## src/rtl/fpu_pkg.sv

```systemverilog
// Shared FPU add/sub datapath definitions.
// Holds the single-precision default widths, the largest biased exponent,
// and the default-width view of the normalisation-stage output beat.
package fpu_pkg;

  localparam int MW_DEF  = 23;
  localparam int EW_DEF  = 8;
  localparam int OB_DEF  = 3;
  localparam int LSW_DEF = 5;

  // All-ones biased exponent: reserved for infinity/NaN.
  localparam int EXP_MAX = (1 << EW_DEF) - 1;

  typedef struct packed {
    logic [MW_DEF-1:0] mant;
    logic [EW_DEF-1:0] exp;
    logic              path_right;
    logic              ovf;
    logic              unf;
  } norm_beat_t;

  // All-ones exponent for an arbitrary exponent width.
  function automatic int exp_max_of(input int ew);
    return (1 << ew) - 1;
  endfunction

endpackage

```

## src/rtl/msb_index_enc.sv

```systemverilog
// Priority encoder: index of the most significant set bit.
// Ports:
//   vec_i   [W-1:0]  input vector
//   idx_o   [IW-1:0] index of the highest set bit (0 when vec_i is zero)
//   valid_o          at least one bit of vec_i is set
module msb_index_enc #(
  parameter int W  = 3,
  parameter int IW = (W > 1) ? $clog2(W) : 1
) (
  input  logic [W-1:0]  vec_i,
  output logic [IW-1:0] idx_o,
  output logic          valid_o
);

  // Ascending scan: the last hit is the highest set bit.
  always_comb begin
    idx_o = '0;
    for (int i = 0; i < W; i++) begin
      if (vec_i[i]) idx_o = IW'(i);
    end
  end

  assign valid_o = |vec_i;

endmodule

```

## src/rtl/mantissa_norm_select_pipe.sv

```systemverilog
// Post-adder normalisation select stage for the FPU add/sub datapath.
// Chooses the left- or right-shifted mantissa from the adder overflow bits,
// adjusts the exponent, flags exponent overflow (infinity) and underflow
// (flush to zero), and registers the result behind a valid/ready handshake.
//
// Optional feature macro: MNS_ROUND_BITS_EN adds per-path guard/round/sticky
// inputs (left_grs, right_grs) and a registered grs_out.
//
// Ports:
//   clk, rst_n          clock, async active-low reset
//   in_valid/in_ready   upstream handshake
//   left_path           left-normalised mantissa [MW]
//   right_path          right-normalised mantissa [MW]
//   ovf_bits            adder bits above the hidden bit [OB]
//   exp_in              pre-normalisation exponent [EW]
//   lshift_amt          left-shift count applied to left_path [LSW]
//   out_valid/out_ready downstream handshake
//   mant_out, exp_out   selected mantissa, adjusted exponent
//   path_right          1 = right path taken
//   ovf_flag, unf_flag  exponent overflow / underflow
module mantissa_norm_select_pipe
  import fpu_pkg::*;
#(
  parameter int MW  = MW_DEF,
  parameter int EW  = EW_DEF,
  parameter int OB  = OB_DEF,
  parameter int LSW = LSW_DEF
) (
  input  logic           clk,
  input  logic           rst_n,
  input  logic           in_valid,
  output logic           in_ready,
  input  logic [MW-1:0]  left_path,
  input  logic [MW-1:0]  right_path,
  input  logic [OB-1:0]  ovf_bits,
  input  logic [EW-1:0]  exp_in,
  input  logic [LSW-1:0] lshift_amt,
`ifdef MNS_ROUND_BITS_EN
  input  logic [2:0]     left_grs,
  input  logic [2:0]     right_grs,
  output logic [2:0]     grs_out,
`endif
  output logic           out_valid,
  input  logic           out_ready,
  output logic [MW-1:0]  mant_out,
  output logic [EW-1:0]  exp_out,
  output logic           path_right,
  output logic           ovf_flag,
  output logic           unf_flag
);

  localparam int IW = (OB > 1) ? $clog2(OB) : 1;
  // Two extra bits: one for headroom above EXP_MAX, one for sign below zero.
  localparam int XW = EW + 2;
  localparam logic signed [XW-1:0] EXP_MAX_X = XW'(exp_max_of(EW));

  // Parametrised twin of fpu_pkg::norm_beat_t.
  typedef struct packed {
    logic [MW-1:0] mant;
    logic [EW-1:0] exp;
    logic          path_right;
    logic          ovf;
    logic          unf;
`ifdef MNS_ROUND_BITS_EN
    logic [2:0]    grs;
`endif
  } beat_t;

  beat_t beat_d, beat_q;
  logic  valid_q;

  logic [IW-1:0]          msb_idx;
  logic                   any_ovf;
  logic                   choose_left;
  logic                   accept;
  logic signed [XW-1:0]   exp_x;
  logic signed [XW-1:0]   shift_x;
  logic signed [XW-1:0]   rinc_x;
  logic signed [XW-1:0]   e_x;
  logic                   is_ovf;
  logic                   is_unf;

  msb_index_enc #(.W(OB), .IW(IW)) u_msb_enc (
    .vec_i   (ovf_bits),
    .idx_o   (msb_idx),
    .valid_o (any_ovf)
  );

  assign choose_left = ~any_ovf;

  assign in_ready = ~valid_q | out_ready;
  assign accept   = in_valid & in_ready;

  // Operands are zero-extended so the signed result can go negative
  // instead of wrapping when the left shift exceeds the exponent.
  assign exp_x   = XW'(exp_in);
  assign shift_x = XW'(lshift_amt);
  assign rinc_x  = XW'(msb_idx) + XW'(1);
  assign e_x     = choose_left ? (exp_x - shift_x) : (exp_x + rinc_x);

  assign is_ovf = (e_x >= EXP_MAX_X);
  assign is_unf = e_x[XW-1] | (e_x == '0);

  always_comb begin
    beat_d            = '0;
    beat_d.path_right = ~choose_left;
    beat_d.mant       = choose_left ? left_path : right_path;
    beat_d.exp        = e_x[EW-1:0];
`ifdef MNS_ROUND_BITS_EN
    beat_d.grs        = choose_left ? left_grs : right_grs;
`endif
    if (is_ovf) begin
      beat_d.ovf  = 1'b1;
      beat_d.exp  = '1;
      beat_d.mant = '0;
`ifdef MNS_ROUND_BITS_EN
      beat_d.grs  = '0;
`endif
    end else if (is_unf) begin
      beat_d.unf  = 1'b1;
      beat_d.exp  = '0;
      beat_d.mant = '0;
`ifdef MNS_ROUND_BITS_EN
      beat_d.grs  = '0;
`endif
    end
  end

  always_ff @(posedge clk or negedge rst_n) begin
    if (!rst_n) begin
      valid_q <= 1'b0;
      beat_q  <= '0;
    end else if (accept) begin
      valid_q <= 1'b1;
      beat_q  <= beat_d;
    end else if (out_ready) begin
      // Drained with nothing new: data holds, only valid drops.
      valid_q <= 1'b0;
    end
  end

  assign out_valid  = valid_q;
  assign mant_out   = beat_q.mant;
  assign exp_out    = beat_q.exp;
  assign path_right = beat_q.path_right;
  assign ovf_flag   = beat_q.ovf;
  assign unf_flag   = beat_q.unf;
`ifdef MNS_ROUND_BITS_EN
  assign grs_out    = beat_q.grs;
`endif

endmodule

```

## config.mk

```make
export PLATFORM = asap7
export DESIGN_NAME = mantissa_norm_select_pipe
export DESIGN_NICKNAME = d
export VERILOG_FILES = /design/src/rtl/fpu_pkg.sv /design/src/rtl/msb_index_enc.sv /design/src/rtl/mantissa_norm_select_pipe.sv
export SDC_FILE = /design/constraint.sdc
export NUM_CORES = 1
export LEC_CHECK = 0
export BUFFER_PORTS_ARGS = -buffer_cell BUFx2_ASAP7_75t_R
export CAP_MARGIN = 20
export CORE_MARGIN = 1
export CORE_UTILIZATION = 30
export CORNER = TC
export CTS_CLUSTER_DIAMETER = 15
export CTS_CLUSTER_SIZE = 16
export DETAILED_ROUTE_END_ITERATION = 8
export PLACE_DENSITY = 0.52
export SYNTH_ARGS = -nofsm -noshare
export SYNTH_HDL_FRONTEND = slang
export SYNTH_SLANG_ARGS = --single-unit
```

## constraint.sdc

```tcl
# times in ps, capacitances in fF
create_clock -name clk -period 490 [get_ports clk]
set_input_delay 49 -clock clk [delete_from_list [all_inputs] [get_ports clk]]
set_output_delay 49 -clock clk [all_outputs]
set_load 5 [all_outputs]
```

### Word-level counts from Yosys, hierarchy flattened

Index checks and enable logic that the tools add are counted.
W data, S select, Z words.

| operators by class | value |
|---|---|
| add/subtract/negate cells | 3 |
| order comparisons | 1 |
| multiplexer cells | 11 |
| bitwise operators | 4 |
| reduce and logical (&&, ||, !) cells | 3 |

Operators with widths:

| cell | count |
|---|---|
| $mux W31 | 2 |
| $mux W23 | 1 |
| $ge A10 B9 Y1 const B | 1 |
| $logic_not A10 Y1 | 1 |
| $mux W10 | 1 |
| $add A8 B3 Y9 | 1 |
| $sub A8 B5 Y9 | 1 |
| $mux W1 | 6 |
| $add A2 B1 Y3 const B | 1 |
| $reduce_or A3 Y1 | 1 |
| $mux W2 | 1 |
| $or A1 B1 Y1 | 2 |
| $reduce_bool A2 Y1 | 1 |
| $and A1 B1 Y1 | 1 |
| $not A1 Y1 | 1 |

| storage, ports and cells | value |
|---|---|
| bits in registers | 35 |
| bits of input ports | 66 |

### Depth between registers and ports, before layout

Gate-level depths: netlist of run 1.

| depth | value |
|---|---|
| depth in word-level cells | 9 |
| gate-level depth with buffers | 13 |
| mapped depth without buffers | 11 |

### By module

A second synthesis of run 1 with hierarchy kept.

| unflattened totals | value |
|---|---|
| cell total of the unflattened synthesis | 330 |
| area total of the unflattened synthesis | 41.786 um^2 |

Modules (own cells, without submodules):

| module | times used | cells each | area an instance (um^2) |
|---|---|---|---|
| mantissa_norm_select_pipe | 1 | 326 | 41.495 |
| msb_index_enc | 1 | 4 | 0.292 |

### Least setup slack after synthesis of run 1

No wires, ideal clock.

| timing path | value |
|---|---|
| kind | input port to flip-flop |
| start point | input exp_in[0] |
| end point | register beat_q, in the netlist mant_out[0] |
| setup time | 8.7 ps |
| data arrival time | 429.2 ps |
| data required time | 481.3 ps |
| setup slack | 52.1 ps |
| stages on the path | 13 |
| buffers on the path | 2 |
| cell sequence | BUFx6f INVx1 AND2x2 FAx1 XNOR2x2 AND2x2 AO21x1 XNOR2x1 OR4x1 OR5x1 OA21x2 BUFx6f AO32x1 |

| on the way | value |
|---|---|
| longest elaborated chain between the ends | 6 |

RTL lines:

| element | RTL line | RTL |
|---|---|---|
| start: declaration | mantissa_norm_select_pipe.sv:36 | `input logic [EW-1:0] exp_in,` |
| $sub A8 B5 Y9 or $add A8 B3 Y9 (tied branches) | mantissa_norm_select_pipe.sv:99 | `assign e_x = choose_left ? (exp_x - shift_x) : (exp_x + rinc_x);` |
| $mux W10 * | mantissa_norm_select_pipe.sv:99 |  |
| branches (longest 3 deep; another with $ge A10 B9 Y1) | -- |  |
| $mux W31 * | mantissa_norm_select_pipe.sv:112 | `if (is_ovf) begin` |
| end signal: assignment | mantissa_norm_select_pipe.sv:135 | `beat_q <= beat_d;` |
| end: declaration | mantissa_norm_select_pipe.sv:69 | `beat_t beat_d, beat_q;` |

Every way passes the cells marked *.
A chain may end at the register's enable or synchronous reset.

### Worst setup path in the final report of run 1

| timing path | value |
|---|---|
| start point | input exp_in[0] |
| end point | register beat_q, in the netlist mant_out[9] |

The elaborated chain is that of the path after synthesis.

==> summary by stage, run 1 <==
Routing
Wires add up to 876 um. The DRC violation count after routing is 0. The count of routing violations after the opening detailed-route iteration is 72.

The vias per cell is 6.05. The detail route stage leaves a number of antenna-violating nets equal to 0. The first detailed-routing pass took 5 iterations. The routed layout has 2991 vias. Dividing the detail-routed wire length by the instance count gives 1.77 um.

Synth
Of the synthesized area, sequential elements account for 0.356. The post-synthesis xor/xnor area fraction is 0.0442. The count of state elements after synthesis is 35. After synthesis, the cell types taking the most area are DFFASRHQNx1_ASAP7_75t_R (36%), AO21x1_ASAP7_75t_R (7.8%), AND2x2_ASAP7_75t_R (7.3%). The adder and majority gate portion of the synthesized area is 0.0145. For this run, the number of Yosys warnings is 1. In this run, distinct cell masters in the synthesized netlist total 36. The fraction of synthesized cell area taken by the top area cell type is 0.356. Of the total synthesized cell area, the portion taken by AND, OR, NAND and NOR gates is 0.188. The complex-gate fraction of the synthesized area came to 0.289. In the synthesized netlist, the number of instances is 286. Summing every instance area after synthesis gives 37.2 sq um. The synthesized design spends more area on one cell type than any other, namely DFFASRHQNx1_ASAP7_75t_R. The most used flip-flop cell after synthesis is DFFASRHQNx1_ASAP7_75t_R.

The average size of a mapped cell is 0.130 sq um. The main combinational cell family by area after synthesis is compound AO/OA/AOI/OAI gates. The async set or reset register ratio after synthesis is 1.00.

Timing
Clock skew on the completed layout was measured at 2.91 ps. Measured against its own limit, the worst slew margin works out to 0.515. At the pin with the least slew margin, the transition time is 155 ps.

The accumulated negative setup slack is 0 ps. The number of hold-slack violations in the final timing report came to 0. The final clock period utilization by the worst path is 0.800. Setup repair after global routing left no endpoint under its margin. Derived from the worst setup path, the maximum achievable clock frequency is 2550 MHz. The post-layout minimum cycle time is 392 ps. The number of pins exceeding their max-slew limit in the final report came to 0.

The number of setup violations in the final report is 0. The final worst-path setup slack is 98.0 ps. The tightest hold path in the finished design has a slack of 13.6 ps.

Pwr
The static leakage power is 32.3 nW. The share of total power dissipated in sequential elements is 0.352. The design draws 0.259 mW. The share of total power dissipated in the clock network is 0.226. Of the total power, combinational logic draws 0.421.

The switching power is 0.0982 mW. In this run the power density over the cells is 5390 mW/mm^2. The cell internal power dissipation is 0.160 mW. The maximum VDD drop is 2410 uV.

The fraction of power spent switching nets is 0.380.

Layout
The layout has 660 filler cells. From synthesis to final layout, the design area changed by 28.9%. 0 antenna diodes ended up in the layout. The utilization of the core after routing is 0.401.

For this run, the post-layout net count is 481. The share of final-layout standard cells stronger than drive strength 1 is 0.425. Leaving out fill and tap cells, the most frequent cell in the layout is BUFx2_ASAP7_75t_R. Leaving out fill and tap cells, the most frequent cells in the layout are BUFx2_ASAP7_75t_R (102), INVx1_ASAP7_75t_R (49), DFFASRHQNx1_ASAP7_75t_R (35), TIEHIx1_ASAP7_75t_R (35), AO21x1_ASAP7_75t_R (33).

Floorplanning
The floorplan die height is 13.1 um. The placeable core region is 120 sq um. In this run the count of I/O pins placed on the die edge is 102. After floorplanning, the core was divided into 40 placement rows. For this configuration, the core starts out at a cell density of 0.311.

The die boundary width is 13.1 um. The total die area is 173 sq um.

Setup path
The endpoint of the worst-slack reg-to-reg timing path is mant_out[5]. Traced cell by cell, the critical path runs through BUFx2, INVx1, AND2x2, FAx1, XNOR2x2, AND2x2, AO21x1, XNOR2x1, OR4x1, OR5x1, OA21x2, AO32x1. The critical path data required time is 539 ps. STA classifies the critical path startpoint as a primary input. The worst setup path is of the primary input to flop kind. The worst path arrival time is 441 ps. The startpoint identified for the worst register-to-register timing path is out_valid. In this run the worst setup path terminates at mant_out[9]. In this run the number of cells on the critical path is 12. The number of buffers and inverters on the critical path is 2. The internal reg-to-reg setup slack is 197 ps. Measured in cells, the most critical reg-to-reg path has a length of 7. The origin of the worst setup path is exp_in[0]. The family of cells with the greatest summed delay on the critical path is simple AND/OR/NAND/NOR gates. In this run the worst path has a maximum fanout of 24. The kind of end point of the critical path is a flop. On the worst path, the slowest cell contributes a delay of 49 ps. The standard cell with the maximum stage delay on the critical path is OA21x2_ASAP7_75t_R. The critical path's most frequent cell is AND2x2_ASAP7_75t_R.

Clock tree
Post-CTS repair changed the size of 0 cells. The root cell of the clock tree is BUFx4_ASAP7_75t_R. The tree built by TritonCTS fans out to 35 sinks. The number of CTS-inserted buffers is 5.

The H-tree depth is 2. The clock latency reported for the late side of the worst-skew pair is 55 ps. The maximum clock insertion buffer count is 2. For this design, the CTS-stage hold fixing added 0 buffers. The clock-pin slew of the registers on the worst-case setup and hold paths is 22 ps.

Buffers added to address setup during post-CTS repair amount to 0. The CTS tree is done.

Placement
Routability-driven placement finished with a final weighted congestion of 0.510. Port buffering added 101 buffers. The final HPWL from detailed placement is 699 um. The placement-stage worst setup slack is 41.0 ps.

Min path
The startpoint identified for the worst hold timing path is in_valid. The tightest min-delay check is of the primary input to flop type.

Global route
The overflow left after global routing is 0. Entering global routing, the biggest net connects 37 pins. The number of global-route vias before repair is 2888. The overall routing resource usage is 0.0613. The first-pass GRT wire length is 1390 um.

Job
Max-cap violations in this run came to 0.

Run status
The run finished with clean final reports.
-- layer usage --
| layer | vias to the layer above | global-route usage | routed length [um] |
|---|---|---|---|
| M1 | 1194 | - | - |
| M3 | 166 | 0.115 | 402 |
| M2 | 1574 | 0.140 | 358 |
| M7 | - | 0 | 0 |
| M6 | 0 | 0 | 0 |
| M5 | 0 | 0.0259 | 54 |
| M4 | 57 | 0.0203 | 60 |
-- kinds of logic (layout without fill, tap and decap cells) --
group	after synthesis	count (layout)
AND/OR/NAND/NOR	74	74
other	1	35
buffers and inverters	70	164
flip-flops	35	35
AO/OA/AOI/OAI	93	93
XOR/XNOR	10	10
adder cells (fa/ha/maj)	3	3
-- registers in the layout, summed over array words and instances, names as in the netlist --
name	count
unf_flag	1
ovf_flag	1
mant_out	23
out_valid	1
path_right	1
exp_out	8
-- worst min-delay path, stage by stage --
cell,delay (ps)
BUFx2_ASAP7_75t_R,18
INVx1_ASAP7_75t_R,9
NAND2x1_ASAP7_75t_R,8
-- area by class of cell --
cell class | count | area (sq um) | share of cell area
Timing Repair Buffer | 107 | 7.89 | 0.164
Inverter | 49 | 2.14 | 0.0447
Clock inverter | 1 | 0.0875 | 0.00182
Sequential cell | 35 | 13.3 | 0.277
Tap cell | 80 | 2.33 | 0.0486
Multi-Input combinational cell | 180 | 19.9 | 0.416
Tie cell | 35 | 1.53 | 0.0319
Clock buffer | 7 | 0.787 | 0.0164
-- power groups by stage --
stage | logic, mW | clock network (mW) | registers [mW]
2_1_floorplan | 0.0783 | 0 | 0.0925
3_3_place_gp | 0.110 | 0 | 0.0931
3_5_place_dp | 0.110 | 0 | 0.0932
4_1_cts | 0.110 | 0.0602 | 0.0911
5_1_grt | 0.115 | 0.0621 | 0.0919
6_report | 0.109 | 0.0586 | 0.0911
-- cells in the mapped netlist, types with 5 or more instances --
master                   instances
AND2x2_ASAP7_75t_R              31
AO221x1_ASAP7_75t_R              7
BUFx2_ASAP7_75t_R               16
XNOR2x2_ASAP7_75t_R              6
DFFASRHQNx1_ASAP7_75t_R         35
INVx1_ASAP7_75t_R               49
OR2x2_ASAP7_75t_R                5
OR3x1_ASAP7_75t_R                5
AO21x1_ASAP7_75t_R              33
NAND2x1_ASAP7_75t_R             17
OA21x2_ASAP7_75t_R               7
AOI22x1_ASAP7_75t_R              8
AO32x1_ASAP7_75t_R              23
-- worst min path at each step --
stage / endpoint / depth (start not counted)
after CTS: out_valid / 3
after floorplan: exp_out[0] / 0
final: out_valid / 3
after global routing: out_valid / 3
after detailed placement: exp_out[6] / 1
after global placement: exp_out[1] / 1
-- through the flow --
stage                     std cells  area (sq um)
after floorplan                 320          38.7
after global placement          486          47.1
after detailed placement        486          47.1
after CTS                       494          48.0
after global routing            494          48.0
final                           494          48.0
No activity file was read; power rests on OpenSTA's default activity.
==> run 2, diff against run 1 <==
--- a/config.mk
+++ b/config.mk
@@ -13,7 +13,7 @@
 export CTS_CLUSTER_DIAMETER = 15
 export CTS_CLUSTER_SIZE = 16
 export DETAILED_ROUTE_END_ITERATION = 8
-export PLACE_DENSITY = 0.52
+export PLACE_DENSITY = 0.53
 export SYNTH_ARGS = -nofsm -noshare
 export SYNTH_HDL_FRONTEND = slang
 export SYNTH_SLANG_ARGS = --single-unit
==> constraint.sdc (replaced) <==
# times in ps, capacitances in fF
create_clock -name clk -period 315 [get_ports clk]
set_input_delay 31.5 -clock clk [delete_from_list [all_inputs] [get_ports clk]]
set_output_delay 31.5 -clock clk [all_outputs]
set_load 5 [all_outputs]
==> run 2 against run 1 <==
- the flow now finishes with violations (negative hold slack, negative setup slack)
- clock skew down 0.30 ps
- sequential power grew 56%
- worst setup slack got worse by 110 ps
- non-clock buffer count increased by 50
- combinational power increased by 76%
- highest routed layer unchanged
==> summary by stage, run 2 (synthesized netlist as in run 1, its figures left out) <==
Floorplanning
The total die area is 173 sq um. The number of cell rows is 40. The die boundary width is 13.1 um. After floorplanning, the core was sized to cover 120 sq um.

102 I/O pins were placed. The initial core utilization is 0.311. The floorplan die height is 13.1 um.

Pwr
In this run the power density over the cells is 7990 mW/mm^2. The proportion of power drawn by flip-flops and latches is 0.332. Of the total power, the clock network draws 0.219. The internal power of the cells totals 0.265 mW. In this run the static leakage power is 40.0 nW. Of the total power, the share spent switching nets is 0.378.

The switching power is 0.161 mW. The part of the power in combinational logic is 0.449. VDD sags by at most 3430 uV.

Setup path
Of all nets on the critical path, the largest fanout is 10. The most numerous cell type found on the critical path is BUFx3_ASAP7_75t_R. The largest single stage delay on the critical path is 40 ps. The slowest stage of the critical path is the OA31x2_ASAP7_75t_R cell. The critical path startpoint category is a primary input.

The family of cells with the greatest summed delay on the critical path is compound AO/OA/AOI/OAI gates. The sum of buffers and inverters on the critical path is 5. Traced cell by cell, the critical path runs through BUFx12f, INVx5, AND2x4, FAx1, BUFx3, MAJx2, AO221x1, AND3x1, XNOR2x2, BUFx3, NAND2x1, OA31x2, BUFx6f, AO32x1.

The internal reg-to-reg setup slack is 69 ps. The worst path arrival time is 366 ps. STA classifies the critical path endpoint as a flop. The critical path data required time is 353 ps. The critical path start-end classification is primary input to flop.

Layout
The leading cell type in the layout, fill and taps excluded is BUFx2_ASAP7_75t_R. The library cells used most frequently in the layout, excluding fill and tap cells, are BUFx2_ASAP7_75t_R (100), BUFx3_ASAP7_75t_R (49), INVx1_ASAP7_75t_R (48). The area added between synthesis and finish is 43.4%. The register with the most flip-flops in the layout has 23 of them. Counting the fill cells in the layout gives 702.

Once layout is complete, the utilization of the core stands at 0.447. The area of the multi-input gates is 20.3 sq um. The footprint of the flip-flops and latches is 13.3 sq um. The post-layout net count is 534. The repair_antennas step left the layout with diodes totalling 0. The share of final-layout standard cells stronger than drive strength 1 is 0.493.

Global route
The first-pass GRT wire length is 1520 um. In the global route stage, overall resource usage came out at 0.0669. For this run the aggregate overflow at the end of global routing stands at 0. The number of global-route vias before repair is 3284. Entering global routing, the biggest net connects 36 pins.

Routing
The count of routing violations after the opening detailed-route iteration is 50. Summed over all nets, wire length on M3 after detailed routing comes to 443 um. In this run the remaining antenna-violating nets after routing total 0.

The routed length on M4 is 66 um. For this block, the routed nets add up to 938 um of wire. The DRC violation count after routing is 0. The vias per cell is 5.96.

The M2 layer wirelength in the final routing is 374 um. The number of detailed-routing iterations run before antenna repair is 4. Dividing the detail-routed wire length by the instance count gives 1.71 um. After detailed routing, no signal wire sits above M5. The via total after detailed routing is 3262.

Timing
The relative slew slack is 0.516. Across all hold checks on the routed design, the worst slack comes to -3.09 ps. Setup repair after global routing could not meet its margin everywhere. The number of pins exceeding their max-slew limit in the final report is 0. The post-layout minimum cycle time is 328 ps.

At the pin with the least slew margin, the transition time is 155 ps. The worst setup skew after layout is 2.61 ps. The final clock period utilization by the worst path is 1.04.

Setup violations remaining at the end of the flow were counted as 24. For this run, the top clock speed supported by timing is 3050 MHz. The number of hold-slack violations in the final timing report was 3. After layout, the worst setup slack is -13.1 ps.

Min path
The path class of the tightest hold or removal check is primary input to asynchronous set/reset pin.

Clock tree
The clock latency reported for the late side of the worst-skew pair is 55 ps. The number of CTS-inserted buffers is 5. In this run the number of H-tree levels came out at 2. The maximum clock insertion buffer count is 2. The clock-pin slew of the registers on the worst-case setup and hold paths is 23 ps. The total clock sinks is 35. The cell sitting at the root of the clock tree is a BUFx4_ASAP7_75t_R. The CTS tree is done.

Run status
The flow ran to the end, but the final reports show violations. The final reports fail on negative hold slack, negative setup slack.

Placement
The HPWL after detailed placement is 748 um. At the end of routability-driven placement, the weighted congestion stood at 0.522. During placement, the flow inserted port buffers numbering 101.

Job
The tool flagged a number of max-cap violations equal to 0.
run 2: final timing paths:
check,cells after the start,from,to
min reg2reg,1,exp_out[2],exp_out[2]
min,1,rst_n,mant_out[4]
max,14,exp_in[0],mant_out[3]
min in group clk,3,out_ready,out_valid
max reg2reg,5,out_valid,path_right
max in group asynchronous,1,rst_n,mant_out[19]
run 2: metal layers:
metal / up-vias / track usage
M4: 60 / 0.0215
M1: 1308 / -
M7: - / 0
M6: 0 / 0
M3: 165 / 0.133
M2: 1729 / 0.145
M5: 0 / 0.0282
run 2: layout make-up:
type,instances,area share
Multi-Input combinational cell,183,0.380
Sequential cell,35,0.248
Timing Repair Buffer,157,0.241
Tap cell,80,0.0437
Inverter,49,0.0412
Tie cell,35,0.0287
Clock buffer,6,0.0134
Clock inverter,2,0.00328
run 2: power by group through the flow:
stage               clock [mW]  combinational [mW]  sequential, mW
floorplan                    0               0.124           0.144
global placement             0               0.187           0.145
detailed placement           0               0.188           0.145
CTS                     0.0948               0.193           0.142
global route            0.0983               0.202           0.143
finish                  0.0934               0.192           0.142
run 2: what timing repair did:
item	CTS	global route
pin swaps	25	5
gates resized for setup	11	0
endpoints found under the setup margin	31	31
gates cloned	5	0
endpoints found under the hold margin	1	0
setup buffers	1	1
hold buffers	1	0
run 2: metrics by stage:
step | std cells | worst slack [ps] | cell area [sq um] | setup TNS [ps] | power [mW]
after floorplan | 320 | -86.3 | 39.1 | -2474 | 0.268
after global placement | 531 | -89.2 | 51.4 | -2574 | 0.332
after detailed placement | 531 | -91.3 | 51.4 | -2624 | 0.333
after CTS | 546 | -13.9 | 53.3 | -215 | 0.430
after global routing | 547 | -21.9 | 53.4 | -468 | 0.443
final | 547 | -13.1 | 53.4 | -234 | 0.427
==> run 3, diff against run 2 <==
--- a/config.mk
+++ b/config.mk
@@ -13,6 +13,7 @@
 export CTS_CLUSTER_DIAMETER = 15
 export CTS_CLUSTER_SIZE = 16
 export DETAILED_ROUTE_END_ITERATION = 8
+export MAX_ROUTING_LAYER = M5
 export PLACE_DENSITY = 0.53
 export SYNTH_ARGS = -nofsm -noshare
 export SYNTH_HDL_FRONTEND = slang
==> run 3 against run 2 <==
- the flow still finishes with violations (negative hold slack, negative setup slack)
- flip-flop and latch count did not move
- global-route usage grew 2.0 points
- via count decreased by 1.6%
- power about the same
- largest cell class unchanged
- utilization rose by 0.061 points
- critical endpoint unchanged
- clock power down 0.5%
- largest power group unchanged
- final area grew 0.14%
- worst setup slack better by 0.95 ps
- clock skew barely moved
==> summary by stage, run 3 (synthesized netlist as in run 1, its figures left out) <==
Global route
In the global route stage, overall resource usage came out at 0.0870. The first global-routing pass estimated 1530 um of wire. The number of global-route vias before repair was 3255.

Entering global routing, the biggest net connects 36 pins. After global routing the overflow that remains totals 0.

Floorplanning
For this configuration, the core starts out at a cell density of 0.311. The number of cell rows is 40. The die is 13.1 um wide.

The total die area is 173 sq um. The die is 13.1 um tall. The number of top-level design ports is 102. In this run the standard cell core region covers 120 sq um.

Timing
The worst setup skew after layout is 2.58 ps. Setup slack on the critical path of the routed design comes to -12.2 ps. Setup repair after global routing could not meet its margin everywhere. The worst-margin pin slew is 155 ps.

For the final routed database, the setup TNS stands at -196 ps. The relative slew slack is 0.516. Subtracting the final worst setup slack from the clock period gives 327 ps. Final hold analysis gives a worst-case slack of -2.03 ps. The final clock period utilization by the worst path is 1.04.

The number of hold-slack violations in the final timing report is 3. The maximum frequency from static timing analysis is 3060 MHz. The number of pins exceeding their max-slew limit in the final report is 0. The number of setup violations in the final report is 24.

Clock tree
The CTS tree is done. CTS built an H-tree with a depth of 2. For the worst-skew pair, the clock arrives at the later sink with an insertion delay of 55 ps. Clock tree synthesis inserted a total of 5 buffers. The maximum clock insertion buffer count is 2. The root buffer cell chosen for the clock tree is BUFx4_ASAP7_75t_R. The total clock sinks is 35.

The clock-pin slew of the registers on the worst-case setup and hold paths is 22 ps.

Setup path
STA puts the critical path data arrival time at 377 ps. The maximum fanout encountered on the critical timing path is 6. The critical path is of the primary input to flop type. For the worst flop-to-flop path, the logic depth is 5. In this run the critical register-to-register path is launched from out_valid. The critical path startpoint category is a primary input. The standard cell with the maximum stage delay on the critical path is OR5x1_ASAP7_75t_R. In this run the register-to-register setup slack is 71 ps. The longest individual stage delay on the worst path is 61 ps. Traced cell by cell, the critical path runs through BUFx12f, INVx5, AND2x4, FAx1, XNOR2x2, AND2x2, AO21x1, XNOR2x1, OR4x1, OR5x1, OA21x2, AO32x1.

The family of cells with the greatest summed delay on the critical path is simple AND/OR/NAND/NOR gates. In this run the critical register-to-register path is captured at path_right. The sum of buffers and inverters on the critical path is 2.

STA classifies the critical path endpoint as a flop. The critical path data required time is 364 ps.

Placement
The placement-stage worst setup slack is -90.8 ps. The HPWL after detailed placement is 746 um. The global placement routability congestion is 0.581.

The cell total after placement is 531. The count of input and output buffers is 101. The cell area after placement is 51.4 sq um.

Layout
0 antenna diodes ended up in the layout. The flip-flop count of the largest register after layout is 23. Of the cells placed in the final design, the portion with a size suffix greater than 1 is 0.497.

The leading cell type in the layout, fill and taps excluded is BUFx2_ASAP7_75t_R. The final instance count without filler cells is 547. In the layout the commonest cells are BUFx2_ASAP7_75t_R (100), BUFx3_ASAP7_75t_R (49), INVx1_ASAP7_75t_R (47). The net count of the finished layout is 534.

The area added between synthesis and finish is 43.6%. After routing the design area is 53.5 sq um. The count of filler cells inserted in the layout is 681.

Routing
The M2 layer wirelength in the final routing is 385 um. Summed over all nets, wire length on M4 after detailed routing comes to 50 um. The routed wire length per instance is 1.72 um. The number of detailed-routing iterations run before antenna repair is 4. The count of routing violations after the opening detailed-route iteration is 83. The M3 wire length is 463 um. The vias per cell is 5.87. The final antenna-violating net count is 0. The uppermost layer routed is M5.

The detailed router placed 3209 vias in this run. Summed over all layers, the routed wires come to 942 um. After detailed routing, the number of remaining DRC violations is 0.

Pwr
In this run the static leakage power is 40.1 nW. The total power divided by cell area is 7990 mW/mm^2. The maximum VDD drop is 4010 uV.

Run status
The checks that failed: negative hold slack, negative setup slack. The run finished, with violations left.

Job
The number of max-capacitance violations reported is 0.

Min path
In this run the worst hold path is classified as primary input to asynchronous set/reset pin.
## run 3: cell types whose count changed in the layout (fill, tap and decap cells not counted)
cell	change
INVx4_ASAP7_75t_R	-2
INVx1_ASAP7_75t_R	-1
NAND2x1_ASAP7_75t_R	-1
INVx2_ASAP7_75t_R	+1
INVx3_ASAP7_75t_R	+1
NAND2x2_ASAP7_75t_R	+1
INVx5_ASAP7_75t_R	+1
## run 3: area by class of cell
type	count	area, sq um	area share
Inverter	49	2.22	0.0415
Multi-Input combinational cell	183	20.4	0.381
Clock inverter	2	0.175	0.00327
Tap cell	80	2.33	0.0436
Clock buffer	6	0.714	0.0134
Tie cell	35	1.53	0.0286
Timing Repair Buffer	157	12.9	0.241
Sequential cell	35	13.3	0.248
## run 3: per-layer routing
metal | global-route usage | vias to the layer above
M7 | - | -
M5 | 0.0228 | 0
M6 | - | 0
M1 | - | 1309
M2 | 0.146 | 1690
M4 | 0.0165 | 59
M3 | 0.139 | 151
## run 3: what timing repair did
action                                  in CTS  in global routing
gates resized for setup                      9                  4
endpoints found under the setup margin      31                 31
pin swaps                                   11                  1
setup buffers                                1                  2
gates cloned                                 4                  0
hold buffers                                 1                  0
endpoints found under the hold margin        1                  0
## run 3: how the worst max path moves through the flow
| stage | from | endpoint | slack (ps) | cells after the start |
|---|---|---|---|---|
| after floorplan | exp_in[0] | mant_out[0] | -86 | 13 |
| after global placement | exp_in[0] | mant_out[9] | -89 | 12 |
| after detailed placement | exp_in[0] | mant_out[9] | -91 | 12 |
| after CTS | exp_in[0] | mant_out[3] | -9 | 12 |
| after global routing | exp_in[0] | mant_out[8] | -17 | 14 |
| final | exp_in[0] | mant_out[3] | -12 | 12 |
## run 3: worst reg2reg max path, stage delays in order, from the launching register on
cell	delay [ps]
DFFASRHQNx1_ASAP7_75t_R	62
OR2x2_ASAP7_75t_R	33
NAND2x1_ASAP7_75t_R	19
BUFx3_ASAP7_75t_R	56
OR2x2_ASAP7_75t_R	38
OA21x2_ASAP7_75t_R	21
## run 3: report_power, final
group          total [mW]  internal, mW  switching (mW)
sequential          0.142         0.133         0.00830
combinational       0.193        0.0874           0.105
clock              0.0929        0.0452          0.0477
total               0.427         0.266           0.161
## run 3: metrics by stage
stage | total power [mW] | utilization
floorplan | 0.268 | -
global placement | 0.332 | 0.430
detailed placement | 0.333 | 0.430
CTS | 0.428 | 0.444
global route | 0.443 | 0.447
finish | 0.427 | 0.447
